File: config.mk
export PLATFORM = asap7
export DESIGN_NAME = multdiv_unit
export DESIGN_NICKNAME = d
export VERILOG_FILES = /design/src/rtl/multdiv_pkg.sv /design/src/rtl/iter_counter.sv /design/src/rtl/multdiv_unit.sv
export SDC_FILE = /design/constraint.sdc
export NUM_CORES = 1
export LEC_CHECK = 0
export BUFFER_PORTS_ARGS = -buffer_cell BUFx4_ASAP7_75t_R
export CELL_PAD_IN_SITES_DETAIL_PLACEMENT = 1
export CELL_PAD_IN_SITES_GLOBAL_PLACEMENT = 1
export CORE_MARGIN = 1
export CORE_UTILIZATION = 45
export CORNER = WC
export DETAILED_ROUTE_END_ITERATION = 8
export GPL_ROUTABILITY_DRIVEN = 0
export PLACE_DENSITY = 0.73
export SETUP_SLACK_MARGIN = 10.0
export SLEW_MARGIN = 25
export SYNTH_ARGS = -nofsm -noshare
export SYNTH_HDL_FRONTEND = slang
export SYNTH_HIERARCHICAL = 1
export SYNTH_MINIMUM_KEEP_SIZE = 0
export SYNTH_SLANG_ARGS = --single-unit
File: constraint.sdc
# times in ps, capacitances in fF
create_clock -name clock -period 2800 [get_ports clock]
set_input_delay 700 -clock clock [delete_from_list [all_inputs] [get_ports clock]]
set_output_delay 700 -clock clock [all_outputs]
set_load 10 [all_outputs]
File: src/rtl/multdiv_pkg.sv
// rtl/multdiv_pkg.sv - shared state encoding, iteration count and helpers for multdiv_unit
package multdiv_pkg;

  typedef enum logic [1:0] {
    IDLE = 2'd0,
    MULT = 2'd1,
    DIV  = 2'd2,
    DONE = 2'd3
  } state_t;

  localparam int         ITER       = 32;
  localparam logic [5:0] ITER_COUNT = 6'(ITER);

  // Two's-complement magnitude; 0x80000000 maps to itself, read as unsigned 2^31.
  function automatic logic [31:0] magnitude(input logic [31:0] x);
    return x[31] ? (~x + 32'd1) : x;
  endfunction

endpackage

File: src/rtl/iter_counter.sv
// rtl/iter_counter.sv - 6-bit iteration counter, synchronous clear, saturates at ITER
module iter_counter
  import multdiv_pkg::*;
(
  input  logic       clock,
  input  logic       reset,
  input  logic       clear,
  input  logic       enable,
  output logic [5:0] count
);

  always_ff @(posedge clock or negedge reset) begin
    if (!reset) begin
      count <= '0;
    end else if (clear) begin
      count <= '0;
    end else if (enable && count != ITER_COUNT) begin
      count <= count + 6'd1;
    end
  end

endmodule

File: src/rtl/multdiv_unit.sv
// rtl/multdiv_unit.sv - iterative signed 32x32 multiply (low word) and divide (quotient)
module multdiv_unit
  import multdiv_pkg::*;
(
  input  logic        clock,
  input  logic        reset,
  input  logic [31:0] data_operandA,
  input  logic [31:0] data_operandB,
  input  logic        ctrl_MULT,
  input  logic        ctrl_DIV,
  output logic [31:0] data_result,
  output logic        data_exception,
  output logic        data_resultRDY,
  output logic        busy
);

  state_t      state, next_state;
  logic [5:0]  count;
  logic [31:0] a_mag, b_mag;
  logic [63:0] acc;
  logic        neg, dbz;
  logic        start, dbz_start, running, finish;
  logic [32:0] mult_sum, div_shift;
  logic [31:0] div_diff, div_signed;
  logic        div_ge;
  logic [63:0] mult_signed;

  assign start     = ctrl_MULT | ctrl_DIV;
  assign dbz_start = ctrl_DIV & ~ctrl_MULT & (data_operandB == 32'd0);
  assign running   = (state == MULT) || (state == DIV);
  assign finish    = running && !start && (count == ITER_COUNT || dbz);

  iter_counter u_counter (
    .clock  (clock),
    .reset  (reset),
    .clear  (start),
    .enable (running),
    .count  (count)
  );

  always_ff @(posedge clock or negedge reset) begin
    if (!reset) begin
      state <= IDLE;
    end else begin
      state <= next_state;
    end
  end

  // A start pulse overrides whatever the current state would do next.
  always_comb begin
    next_state = state;
    case (state)
      IDLE:      next_state = IDLE;
      MULT, DIV: if (count == ITER_COUNT || dbz) next_state = DONE;
      DONE:      next_state = IDLE;
      default:   next_state = IDLE;
    endcase
    if (ctrl_MULT) begin
      next_state = MULT;
    end else if (ctrl_DIV) begin
      next_state = DIV;
    end
  end

  assign busy           = running;
  assign data_resultRDY = (state == DONE);

  // acc: multiply = {partial product, remaining multiplier bits}; divide = {remainder, dividend/quotient}.
  assign mult_sum    = {1'b0, acc[63:32]} + (acc[0] ? {1'b0, a_mag} : 33'd0);
  assign div_shift   = {acc[63:32], acc[31]};
  assign div_ge      = div_shift >= {1'b0, b_mag};
  assign div_diff    = div_shift[31:0] - b_mag;
  assign mult_signed = neg ? -acc : acc;
  assign div_signed  = neg ? -acc[31:0] : acc[31:0];

  always_ff @(posedge clock or negedge reset) begin
    if (!reset) begin
      a_mag          <= '0;
      b_mag          <= '0;
      acc            <= '0;
      neg            <= 1'b0;
      dbz            <= 1'b0;
      data_result    <= '0;
      data_exception <= 1'b0;
    end else begin
      if (start) begin
        a_mag <= magnitude(data_operandA);
        b_mag <= magnitude(data_operandB);
        acc   <= {32'd0, ctrl_MULT ? magnitude(data_operandB) : magnitude(data_operandA)};
        neg   <= data_operandA[31] ^ data_operandB[31];
        dbz   <= dbz_start;
      end else if (running && count != ITER_COUNT) begin
        if (state == MULT) begin
          acc <= {mult_sum, acc[31:1]};
        end else begin
          acc <= {div_ge ? div_diff : div_shift[31:0], acc[30:0], div_ge};
        end
      end
      if (finish) begin
        if (state == MULT) begin
          data_result    <= mult_signed[31:0];
          data_exception <= mult_signed[63:32] != {32{mult_signed[31]}};
        end else if (dbz) begin
          data_result    <= '0;
          data_exception <= 1'b1;
        end else begin
          // Only 0x80000000 / -1 yields a positive quotient magnitude of 2^31.
          data_result    <= div_signed;
          data_exception <= ~neg & acc[31];
        end
      end
    end
  end

endmodule

Yosys cells after proc, flatten, opt, wreduce, memory -nomap -nowiden

Index checks and enable logic that the tools add are counted.

Flip-flop bits (word level): 171
Input port bits: 68
Output and inout bits: 35
Word-level logic and storage cells: 64

Add/subtract/negate cells: 7
Order comparisons: 1
Equal/unequal tests: 7
Multiplexer cells: 20
Bitwise gates (word level): 9
Reductions and logical operators: 11

Operators with widths:

| kind                  | count |
|---|---|
| $mux 32               | 8 |
| $mux 64               | 4 |
| $add 32x1->32 const B | 2 |
| $neg 64->64           | 1 |
| $not 32->32           | 2 |
| $add 32x32->33        | 1 |
| $ge 33x32->1          | 1 |
| $logic_not 32->1      | 1 |
| $ne 32x32->1          | 1 |
| $neg 32->32           | 1 |
| $sub 32x32->32        | 1 |
| $mux 6                | 2 |
| $add 6x1->6 const B   | 1 |
| $eq 6x6->1 const B    | 1 |
| $mux 2                | 3 |
| $ne 6x6->1 const B    | 1 |
| $eq 2x2->1 const B    | 2 |
| $ne 4x4->1 const B    | 1 |
| $pmux 2 s2            | 1 |
| $reduce_or 2->1       | 2 |
| $and 1x1->1           | 3 |
| $logic_and 1x1->1     | 3 |
| $eq 2x1->1 const B    | 1 |
| $logic_not 2->1       | 1 |
| 7 further kinds       | 10 |

Logic depth before layout (Yosys ltp)

Gate-level depths: netlist of the first run.

Depth after elaboration: 6
Depth in mapped cells: 21

Hierarchy

Netlist of the first run, hierarchy kept.

Modules (own cells, without submodules):

| module       | times used | cells an instance | area each (um^2) | sequential area each (um^2) |
|---|---|---|---|---|
| multdiv_unit | 1          | 2,064             | 260.953          | 62.548 |
| iter_counter | 1          | 32                | 4.607            | 2.274 |

Worst setup path before layout of the first run

No wires, ideal clock.

Path kind: input to register
Start: in data_operandB[4]
End: reg acc[31]
Arrival time: 1,470.3 ps
Data required time: 2,763.2 ps
Slack: 1,292.9 ps
Stages on the path: 10
Buffers on the path: 0
Cells stage by stage: OR5x2 > OR5x2 > OR5x2 > OR3x2 > OR4x2 > OR4x2 > OR5x1 > OR5x1 > OA222x2 > AOI21x1

Word-level cells in the longest chain between the ends: 5

RTL lines:

| item                 | RTL line           | source |
|---|---|---|
| start, declared      | multdiv_unit.sv:8  | `input logic [31:0] data_operandB,` |
| $not 32->32          | multdiv_pkg.sv:16  | `return x[31] ? (~x + 32'd1) : x;` |
| $add 32x1->32        | multdiv_pkg.sv:16  |  |
| $mux 32              | multdiv_pkg.sv:16  |  |
| $mux 32              | multdiv_unit.sv:89 | `acc <= {32'd0, ctrl_MULT ? magnitude(data_operandB) : magnitude(data_operandA)};` |
| $mux 64              | multdiv_unit.sv:86 | `if (start) begin` |
| end signal, assigned | multdiv_unit.sv:89 |  |
| end signal, assigned | multdiv_unit.sv:94 | `acc <= {mult_sum, acc[31:1]};` |
| end signal, assigned | multdiv_unit.sv:96 | `acc <= {div_ge ? div_diff : div_shift[31:0], acc[30:0], div_ge};` |
| end, declared        | multdiv_unit.sv:20 | `logic [63:0] acc;` |

Every way passes these cells.
A chain may end at the register's enable or synchronous reset.

Worst setup path in the final report of the first run

Start: in data_operandB[3]
End: reg acc[31]

The elaborated chain is that of the path after synthesis.

==> results.txt, run 1 <==
----------------------------------------------------
[Global routing]
  M2 usage ... 0.306
  Via count of the first global-routing pass ... between 15000 and 20000
  Pin count of the biggest net entering global routing ... 79
  Aggregate global-route resource usage ... 0.134
  Global-route M3 utilization ... 0.288
  Global-route wire length before repair ... ~12000 um
  GRT busiest layer ... M2
  M4 Resource Use GR ... 0.0306
  Residual overflow from global routing ... 0

[Clock tree]
  Number of buffers inserted during clock tree synthesis ... 17
  CTS clock-pin slew for the worst setup and hold paths ... between 20 and 25 ps
  Gates resized, CTS repair ... 0
  CTS Root Buffer Type ... BUFx8
  Hold-fix buffer count after cts ... 0
  Clock latency of the later-clocked register in the worst-skew pair ... approximately 130 ps
  Num Clock Sinks ... 171
  Clock tree from TritonCTS ... built
  Number of levels in the clock H-tree ... 4
  Maximum number of buffers from clock root to sink ... 2
  Number of setup buffers added after CTS ... 0

[Logic synthesis]
  Share of flip-flops with an asynchronous set or reset after synthesis ... 1.00
  Most used standard cells in the synthesized netlist ... 219 x XNOR2x2, 200 x AO21x1, 171 x DFFASRHQNx1, 163 x BUFx2, 149 x OA21x2
  Largest area contributor in the synthesized netlist ... DFFASRHQNx1
  Warnings, synthesis ... 33
  Number of register bits inferred by synthesis ... 171
  Primary flip-flop cell chosen by synthesis mapping ... DFFASRHQNx1
  Part of the Yosys area used for sequential elements ... 0.244
  Proportion of netlist area held by the largest area contributor ... 0.244
  Leading post-synthesis cells by cell area ... DFFASRHQNx1 24%, XNOR2x2 13%, AO21x1 6.6%, OA21x2 5.7%, NAND2x1 4.5%
  Mapped cell area ... 266 um^2
  Most used standard cell by instance count after synthesis ... XNOR2x2
  Unique masters post-synth ... 51
  Synthesized area per cell ... approximately 0.13 um^2
  Cell count after synthesis ... 2096

[Timing]
  Period utilisation layout ... 0.531
  Number of pins with negative max-slew slack in the final report ... 0
  Setup clock skew after layout ... around 21 ps
  Worst Slack Setup Final ... 1313 ps
  Setup repair after global routing missed its margin ... false
  Maximum clock frequency ... ~670 MHz
  Endpoints failing hold ... 0
  Final number of setup-violating endpoints ... 0
  Final hold slack ... roughly 83 ps
  Period minus WS final ... around 1500 ps
  Actual transition at the worst max-transition pin ... about 240 ps
  Slew Limit Headroom ... 0.262
  Setup TNS ... 0 ps

[Route]
  Total DRC errors in the routed layout ... 0
  Routed len/inst ... roughly 3.2 um
  Vias post-DR ... about 21000
  Post-DR vias/cell ... about 8.8
  Number of iterations in the first detailed-routing pass ... 4
  Total length of routed M3 wires ... between 4000 and 5000 um
  Final ANT Viol Nets ... 0
  Number of DRC markers in iteration 0 ... 509
  M2 WL ... slightly below 3000 um
  Final wirelength ... 7910 um
  Routed wire length on M4 ... about 720 um

[Cells and area]
  Proportion of layout cells with a drive suffix above 1 ... 0.401
  NumNets Final ... 2320
  Area of the multi-input gates ... 182 um^2
  FF/Latch Area ... roughly 65 um^2
  Post-synthesis to final-layout area growth ... 8.52%
  Final Instance Area ... just under 300 um^2
  Final antenna diode count ... 0
  FILL cells ... 3914

[Worst setup path]
  Startpoint-to-endpoint class of the critical path ... in2reg
  Library cell appearing most often on the critical path ... OR5x2
  Biggest cell delay along the critical path ... 106 ps
  WP data required ... 2874 ps
  Worst Path Arrival ... 1561 ps
  CP delay by family, top ... simple AND/OR/NAND/NOR gates
  Critical path peak fanout ... 5
  Sum of buffers and inverters on the critical path ... 1
  Cell chain of the critical path ... BUFx4, OR5x2, OR5x2, OR5x2, OR3x2, OR4x2, OR4x2, OR5x1, OR5x1, OA222x2, AOI21x1
  Endpoint type of the worst setup path ... register
  Sort of element at the start of the critical path ... input port
  Master of the slowest instance on the critical path ... OR5x2

[Floorplanning]
  Die boundary width ... 26.3 um
  Core Area ... 583 um^2
  Top-level I/O count ... slightly above 100
  Initial cell density of the core ... 0.456
  Area enclosed by the die boundary ... 691 um^2
  Die Y ... 26.3 um
  Standard-cell rows ... 89

[Min path]
  Class of the tightest hold or removal check ... reg2reg

[Power and ir drop]
  Static power due to leakage ... between 3000 and 4000 nW
  Maximum vdd drop ... 417 uV
  Power density over the cells ... 807 nW/um^2
  Total power consumption of the routed design ... 0.000232 W

[Outcome]
  Outcome ... complete, no violations

[Placed design]
  IO buf count ... 102
  Post-Place Cell Area ... 278 um^2
  Final HPWL from detailed placement ... ~6000 um
  Post-placement setup slack ... 1205 ps

[Job]
  MaxCap Viol Count ... 0

----------------------------------------------------
-- routing by layer --
layer / part of all wire / up-vias
M7: 0 / -
M6: 0 / 0
M5: 0.022 / 2
M4: 0.091 / 152
M3: 0.51 / 1324
M2: 0.37 / 12381
M1: - / 7540
-- cell usage in the layout, fill, tap and decap left out, types with 23 or more instances in the layout --
master and n:
XOR2x2 52, OAI21x1 23, OA211x2 35, XNOR2x2 219
AND4x1 57, AND3x1 95, OA21x2 149, AOI21x1 31
NAND2x1 138, TIEHIx1 171, OR4x1 28, OAI22x1 40
INVx1 130, BUFx4 101, AND5x1 23, AO21x1 200
DFFASRHQNx1 171, MAJx2 46, NOR2x1 60, AND2x2 133
AO32x1 25, OR2x2 55, OR3x1 71
-- registers in the layout, indices dropped and copies added, names as in the netlist, 2 cells and up --
register and cells:
acc 64, a_mag 32, b_mag 32, data_result 32, u_counter/count 6, state 2
-- worst reg2reg max path, delay by kind of cell (launching register included) --
| kind | cells | stage delay [ps] |
|---|---|---|
| compound gates | 7 | 360 |
| buf+inv | 2 | 190 |
| flops | 1 | 185 |
| simple gates | 2 | 142 |
| xor+xnor | 1 | 43 |
-- path summary, 6_finish.rpt --
| path | startpoint | endpoint | slack (ps) | cells past startpoint |
|---|---|---|---|---|
| min | data_result[1] | data_result[1] | 83 | 1 |
| max in group asynchronous | reset | acc[58] | 1980 | 2 |
| max reg2reg | acc[36] | acc[46] | 1845 | 12 |
| min in group asynchronous | reset | acc[4] | 578 | 1 |
| max | data_operandB[3] | acc[31] | 1313 | 11 |
| min reg2reg | data_result[1] | data_result[1] | 83 | 1 |
-- area by class of cell --
cell class	instances	share of cell area
multi-input cells	1618	0.631
tie cells	171	0.0260
inverters	133	0.0203
flip-flops and latches	171	0.225
clock inverters	14	0.0114
well taps	178	0.0180
repair buffers	138	0.0492
clock buffers	18	0.0191
-- report_power, final --
part           leakage, nW  total (W)  internal (W)  switching [W]
clock                  152  0.0000665     0.0000366      0.0000297
sequential             420  0.0000655     0.0000514      0.0000138
combinational         2590   0.000100     0.0000520      0.0000459
total                 3160   0.000232      0.000140      0.0000894
-- metrics by stage --
stage / utilization / std cells
3_5_place_dp: 0.477 / 2403
3_3_place_gp: 0.477 / 2403
2_1_floorplan: - / 2265
5_1_grt: 0.495 / 2441
4_1_cts: 0.493 / 2435
6_report: 0.495 / 2441
-- logic make-up (layout without fill, tap and decap cells) --
group / count (synthesis) / in the layout / share of synthesized area
buffers and inverters: 305 / 303 / 0.0708
XOR/XNOR: 273 / 273 / 0.165
AO/OA/AOI/OAI: 597 / 597 / 0.252
flip-flops: 171 / 171 / 0.244
AND/OR/NAND/NOR: 700 / 700 / 0.244
other: 2 / 171 / 0.000329
adder cells (fa/ha/maj): 48 / 48 / 0.0243
Note: power is estimated with default switching activity, not from simulation.
==> inputs of run 2 (changes only) <==
Settings changed: PLACE_DENSITY 0.73 to 0.76.
Clock period 2800 ps to 1340 ps, I/O delays scaled along.
==> run 2 against run 1 <==
Global-route usage decreased by 0.25 points. Via count increased by 1.0%. Register-to-register slack got worse by 1400 ps. Sequential power increased by 110%. Wire length decreased by 1.6%. Clock-buffer cell count unchanged. Clock skew increased by 1.0 ps. Sequential cell count unchanged. First-iteration DRC count increased by 8.3%. Critical path type unchanged. Critical endpoint unchanged. Largest power group unchanged.
==> results.txt, run 2 (synthesis results as in run 1) <==
----------------------------------------------------
[Outcome]
  Outcome ... complete, no violations (unchanged)

[Cells and area]
  FILL cells ... 3877 (was 3914)
  Utilization of the core after routing ... 0.494 (was 0.495)
  Proportion of layout cells with a drive suffix above 1 ... 0.401 (about the same)
  Largest register by flop count ... acc (unchanged)
  Final antenna diode count ... 0 (unchanged)
  Number of flip-flops in the largest register ... 64 (unchanged)
  Post-synthesis to final-layout area growth ... 8.44% (was 8.52%)
  Top library cells by usage in the layout, fill and taps aside ... 219 x XNOR2x2, 200 x AO21x1, 171 x DFFASRHQNx1, 171 x TIEHIx1, 149 x OA21x2 (unchanged)
  Most common cell after layout, fill and taps aside ... XNOR2x2 (unchanged)
  NumNets Final ... 2318 (was 2320)

[Worst setup path]
  CP delay by family, top ... simple AND/OR/NAND/NOR gates (unchanged)
  WP data required ... 1423 ps (was 2874 ps)
  Worst reg-to-reg setup slack ... 405 ps (was 1845 ps)
  Biggest cell delay along the critical path ... 107 ps (was 106 ps)
  Library cell appearing most often on the critical path ... OR5x2 (unchanged)
  Cell chain of the critical path ... BUFx4, OR5x2, OR5x2, OR5x2, OR3x2, OR4x2, OR4x2, OR5x1, OR5x1, OA222x2, AOI21x1 (unchanged)
  Sort of element at the start of the critical path ... input port (unchanged)
  Worst Path Arrival ... 1197 ps (was 1561 ps)
  Count of cells along the worst register-to-register path ... 14 (was 12)
  Stages on the worst setup path ... 11 (unchanged)
  Critical path peak fanout ... 5 (unchanged)
  Master of the slowest instance on the critical path ... OR5x2 (unchanged)
  Sum of buffers and inverters on the critical path ... 1 (unchanged)
  Endpoint type of the worst setup path ... register (unchanged)
  Startpoint-to-endpoint class of the critical path ... in2reg (unchanged)

[Power and ir drop]
  Static power due to leakage ... 3160 nW (about the same)
  Share of power burned in the clock network ... 0.284 (was 0.286)
  Switching power share of the total ... 0.387 (was 0.384)
  Maximum vdd drop ... 967 uV (was 417 uV)
  Int Pwr ... 0.000291 W (was 0.000140 W)
  Proportion of power drawn by flip-flops and latches ... 0.286 (was 0.282)
  Switching component of the power ... 0.000186 W (was 0.0000894 W)
  Power density over the cells ... 1670 nW/um^2 (was 807 nW/um^2)
  Combinational Power Share ... 0.430 (was 0.432)

[Floorplanning]
  Initial cell density of the core ... 0.456 (unchanged)
  Die boundary width ... 26.3 um (unchanged)
  Area enclosed by the die boundary ... 691 um^2 (unchanged)
  Core Area ... 583 um^2 (unchanged)
  Die Y ... 26.3 um (unchanged)
  Standard-cell rows ... 89 (unchanged)
  Top-level I/O count ... 103 (unchanged)

[Clock tree]
  Gates resized, CTS repair ... 0 (unchanged)
  CTS clock-pin slew for the worst setup and hold paths ... 22 ps (was 23 ps)
  Clock latency of the later-clocked register in the worst-skew pair ... 132 ps (about the same)
  Number of levels in the clock H-tree ... 4 (unchanged)
  Number of buffers inserted during clock tree synthesis ... 17 (unchanged)
  Maximum number of buffers from clock root to sink ... 2 (unchanged)
  Hold-fix buffer count after cts ... 0 (unchanged)
  Number of setup buffers added after CTS ... 0 (unchanged)
  CTS Root Buffer Type ... BUFx8 (unchanged)
  Clock tree from TritonCTS ... built (unchanged)
  Num Clock Sinks ... 171 (unchanged)

[Route]
  Final ANT Viol Nets ... 0 (unchanged)
  Post-DR vias/cell ... 8.86 (was 8.77)
  Number of DRC markers in iteration 0 ... 551 (was 509)
  Routed len/inst ... 3.19 um (was 3.24 um)
  Number of iterations in the first detailed-routing pass ... 4 (unchanged)
  Total length of routed M3 wires ... 3930 um (was 4060 um)
  Routed wire length on M4 ... 749 um (was 722 um)
  Total DRC errors in the routed layout ... 0 (unchanged)
  M2 WL ... 2920 um (was 2950 um)
  Final wirelength ... 7790 um (was 7910 um)
  Vias post-DR ... 21619 (was 21399)

[Global routing]
  Via count of the first global-routing pass ... 19044 (was 19252)
  Residual overflow from global routing ... 0 (unchanged)
  Pin count of the biggest net entering global routing ... 83 (was 79)
  Global-route wire length before repair ... 11400 um (was 11600 um)
  Aggregate global-route resource usage ... 0.132 (was 0.134)

[Timing]
  Setup TNS ... 0 ps (unchanged)
  Final number of setup-violating endpoints ... 0 (unchanged)
  Period utilisation layout ... 0.831
  Endpoints failing hold ... 0 (unchanged)
  Period minus WS final ... roughly 1100 ps
  Slew Limit Headroom ... 0.274 (was 0.262)
  Setup repair after global routing missed its margin ... false (unchanged)
  Maximum clock frequency ... about 900 MHz
  Number of pins with negative max-slew slack in the final report ... 0 (unchanged)
  Setup clock skew after layout ... 22.5 ps (was 21.5 ps)
  Actual transition at the worst max-transition pin ... 232 ps (was 236 ps)

[Job]
  MaxCap Viol Count ... 0 (unchanged)

[Min path]
  Depth of the worst hold-timing path ... 1 (unchanged)
  Class of the tightest hold or removal check ... reg2reg (unchanged)

[Placed design]
  Final HPWL from detailed placement ... 5960 um (was 6060 um)
  IO buf count ... 102 (unchanged)

----------------------------------------------------
run 2: cell count changes in the layout (fill, tap and decap cells not counted), sizes merged:
cell     change
BUF          -2
CKINVDC      -1
INV          +1
run 2: worst paths after layout:
kind,startpoint,end
max in group asynchronous,reset,a_mag[23]
max,data_operandB[3],acc[31]
min reg2reg,data_result[15],data_result[15]
min,data_result[15],data_result[15]
min in group asynchronous,reset,data_result[3]
max reg2reg,acc[0],acc[63]
run 2: power groups by stage:
stage / clock network [W] / registers (W) / logic (W)
after floorplan: 0 / 0.000120 / 0.000190
after global placement: 0 / 0.000138 / 0.000200
after detailed placement: 0 / 0.000139 / 0.000203
after CTS: 0.000137 / 0.000137 / 0.000203
after global routing: 0.000141 / 0.000138 / 0.000214
final: 0.000137 / 0.000137 / 0.000207
run 2: area by class of cell:
type,instances,area (um^2),share of cell area
clock buffer,18,5.38,0.0187
timing repair buffer,136,14.3,0.0496
inverter,133,5.88,0.0204
tie,171,7.48,0.0260
sequential,171,64.8,0.225
clock inverter,14,3.11,0.0108
multi-input combinational,1618,182,0.631
tap,178,5.19,0.0180
run 2: metrics by stage:
step                power (W)  cells  setup WS [ps]  hold WS [ps]  cell area, um^2
finish               0.000481   2439            226          82.7              288
global route         0.000493   2439            214          85.5              288
CTS                  0.000477   2433            229          82.5              287
detailed placement   0.000341   2401            107          82.7              278
global placement     0.000339   2398            112          82.0              278
floorplan            0.000309   2265            198          79.4              273
run 2: metal layers:
layer,global-route usage,part of all wire
M6,0,0.00026
M7,0,0
M4,0.0231,0.096
M5,0.0273,0.023
M3,0.274,0.50
M2,0.316,0.38
==> inputs of run 3 (changes only) <==
Clock period 1340 ps to 950 ps, I/O delays scaled along.
==> run 3 against run 2 <==
Total power rose by 41%. Critical endpoint is now acc[28]. Global-route usage is 0.43 points higher. Register-to-register slack worse by 290 ps. Critical path type unchanged. Combinational power grew 47%. Critical path depth up 1. Clock skew fell by 12 ps. Non-clock buffer count up 73. Via count increased by 2.0%.
==> results.txt, run 3 (synthesis results as in run 1) <==
----------------------------------------------------
[Outcome]
  Outcome ... complete, no violations (unchanged)

[Cells and area]
  FILL cells ... 3966 (was 3877)
  Area of the multi-input gates ... 182 um^2 (unchanged)
  Top library cells by usage in the layout, fill and taps aside ... 219 x XNOR2x2, 200 x AO21x1, 171 x DFFASRHQNx1, 171 x TIEHIx1, 149 x OA21x2 (unchanged)
  Proportion of layout cells with a drive suffix above 1 ... 0.418 (was 0.401)
  Utilization of the core after routing ... 0.502 (was 0.494)
  Most common cell after layout, fill and taps aside ... XNOR2x2 (unchanged)
  Largest register by flop count ... acc (unchanged)
  Number of flip-flops in the largest register ... 64 (unchanged)
  Post-synthesis to final-layout area growth ... 10.1% (was 8.44%)
  Final antenna diode count ... 0 (unchanged)
  FF/Latch Area ... 64.8 um^2 (unchanged)
  NumNets Final ... 2391 (was 2318)

[Timing]
  Maximum clock frequency ... between 1000 and 1500 MHz
  Final number of setup-violating endpoints ... 0 (unchanged)
  Period minus WS final ... ~910 ps
  Actual transition at the worst max-transition pin ... 228 ps (was 232 ps)
  Slew Limit Headroom ... 0.286 (was 0.274)
  Endpoints failing hold ... 0 (unchanged)
  Final hold slack ... 82.5 ps (was 82.7 ps)
  Setup repair after global routing missed its margin ... false (unchanged)
  Setup TNS ... 0 ps (unchanged)
  Number of pins with negative max-slew slack in the final report ... 0 (unchanged)
  Period utilisation layout ... 0.958
  Setup clock skew after layout ... 10.9 ps (was 22.5 ps)

[Clock tree]
  Gates resized, CTS repair ... 0 (unchanged)
  Number of levels in the clock H-tree ... 4 (unchanged)
  Num Clock Sinks ... 171 (unchanged)
  Number of setup buffers added after CTS ... 0 (unchanged)
  Hold-fix buffer count after cts ... 0 (unchanged)
  Clock latency of the later-clocked register in the worst-skew pair ... 123 ps (was 132 ps)
  Clock tree from TritonCTS ... built (unchanged)
  Maximum number of buffers from clock root to sink ... 2 (unchanged)
  CTS clock-pin slew for the worst setup and hold paths ... 21 ps (was 22 ps)
  Number of buffers inserted during clock tree synthesis ... 17 (unchanged)
  CTS Root Buffer Type ... BUFx8 (unchanged)

[Min path]
  Class of the tightest hold or removal check ... reg2reg (unchanged)

[Route]
  Post-DR vias/cell ... 8.78 (was 8.86)
  Topmost layer with routed signal wires ... M6 (unchanged)
  Vias post-DR ... 22044 (was 21619)
  Total length of routed M3 wires ... 4090 um (was 3930 um)
  Final wirelength ... 8040 um (was 7790 um)
  Routed wire length on M4 ... 810 um (was 749 um)
  Number of DRC markers in iteration 0 ... 519 (was 551)
  Final ANT Viol Nets ... 0 (unchanged)
  M2 WL ... 2880 um (was 2920 um)
  Number of iterations in the first detailed-routing pass ... 4 (unchanged)
  Total DRC errors in the routed layout ... 0 (unchanged)
  Routed len/inst ... 3.20 um (was 3.19 um)

[Global routing]
  Aggregate global-route resource usage ... 0.136 (was 0.132)
  Global-route wire length before repair ... 11700 um (was 11400 um)
  Via count of the first global-routing pass ... 19691 (was 19044)
  Residual overflow from global routing ... 0 (unchanged)
  Pin count of the biggest net entering global routing ... 73 (was 83)

[Power and ir drop]
  Static power due to leakage ... 3250 nW (was 3160 nW)
  Power density over the cells ... 2320 nW/um^2 (was 1670 nW/um^2)
  Maximum vdd drop ... 1270 uV (was 967 uV)

[Floorplanning]
  Core Area ... 583 um^2 (unchanged)
  Initial cell density of the core ... 0.456 (unchanged)
  Die boundary width ... 26.3 um (unchanged)
  Die Y ... 26.3 um (unchanged)
  Standard-cell rows ... 89 (unchanged)
  Area enclosed by the die boundary ... 691 um^2 (unchanged)
  Top-level I/O count ... 103 (unchanged)

[Worst setup path]
  Library cell appearing most often on the critical path ... OR5x2 (unchanged)
  Startpoint-to-endpoint class of the critical path ... in2reg (unchanged)
  Biggest cell delay along the critical path ... 89 ps (was 107 ps)
  Endpoint type of the worst setup path ... register (unchanged)
  Critical path peak fanout ... 5 (unchanged)
  WP data required ... 1053 ps (was 1423 ps)
  Master of the slowest instance on the critical path ... OR5x2 (unchanged)
  Sum of buffers and inverters on the critical path ... 1 (unchanged)
  Worst Path Arrival ... 1013 ps (was 1197 ps)
  Cell chain of the critical path ... BUFx4, OR5x2, OR5x2, OR5x2, OR3x2, OR4x2, OR4x2, OR5x1, NAND2x1, XNOR2x2, AO222x2, OA21x2 (was BUFx4, OR5x2, OR5x2, OR5x2, OR3x2, OR4x2, OR4x2, OR5x1, OR5x1, OA222x2, AOI21x1)
  CP delay by family, top ... simple AND/OR/NAND/NOR gates (unchanged)
  Sort of element at the start of the critical path ... input port (unchanged)

[Placed design]
  Final HPWL from detailed placement ... 6240 um (was 5960 um)
  IO buf count ... 102 (unchanged)

[Job]
  MaxCap Viol Count ... 0 (unchanged)

----------------------------------------------------
==> run 3: final timing paths <==
check | cells past startpoint | slack (ps) | startpoint | to
worst min register to register | 1 | 82 | data_result[13] | data_result[13]
worst min-delay path | 1 | 82 | data_result[13] | data_result[13]
worst max register to register | 12 | 111 | acc[56] | acc[60]
max in group asynchronous | 4 | 577 | reset | b_mag[28]
min in group asynchronous | 1 | 128 | reset | acc[3]
worst max-delay path | 12 | 40 | data_operandB[0] | acc[28]
==> run 3: layout make-up <==
cell class / count / area share
Tie cell: 171 / 0.0256
Clock inverter: 10 / 0.00558
Timing Repair Buffer: 209 / 0.0674
Clock buffer: 20 / 0.0200
Tap cell: 178 / 0.0178
Inverter: 133 / 0.0200
Sequential cell: 171 / 0.222
Multi-Input combinational cell: 1618 / 0.622
==> run 3: worst reg2reg max path, stage by stage, from the launching register on <==
cell and delay, ps:
DFFASRHQNx1 142, XNOR2x2 74, AND4x1 62, AND3x1 61, AND4x1 68, OR4x1 31, AO32x1 47, OR2x2 83
BUFx2 75, AND4x1 58, XNOR2x2 57, AO21x1 31, OA21x2 37
==> run 3: per-layer routing <==
layer,track usage,vias to the layer above
M7,0,-
M6,0,0
M5,0.0344,2
M4,0.0313,169
M3,0.286,1507
M2,0.310,12685
M1,-,7681
==> run 3: power by group <==
part	total [W]	leakage [nW]	internal (W)	switching [W]
clock network	0.000188	144	0.000109	0.0000794
logic	0.000304	2690	0.000156	0.000145
registers	0.000185	420	0.000151	0.0000334
==> run 3: metrics by stage <==
stage | power [W] | cells | instance area [um^2] | setup WS (ps)
finish | 0.000677 | 2510 | 292 | 40.1
global route | 0.000695 | 2510 | 292 | 43.1
CTS | 0.000673 | 2504 | 291 | 52.0
detailed placement | 0.000486 | 2474 | 284 | -65.1
global placement | 0.000482 | 2472 | 283 | -58.6
floorplan | 0.000436 | 2265 | 273 | -43.2
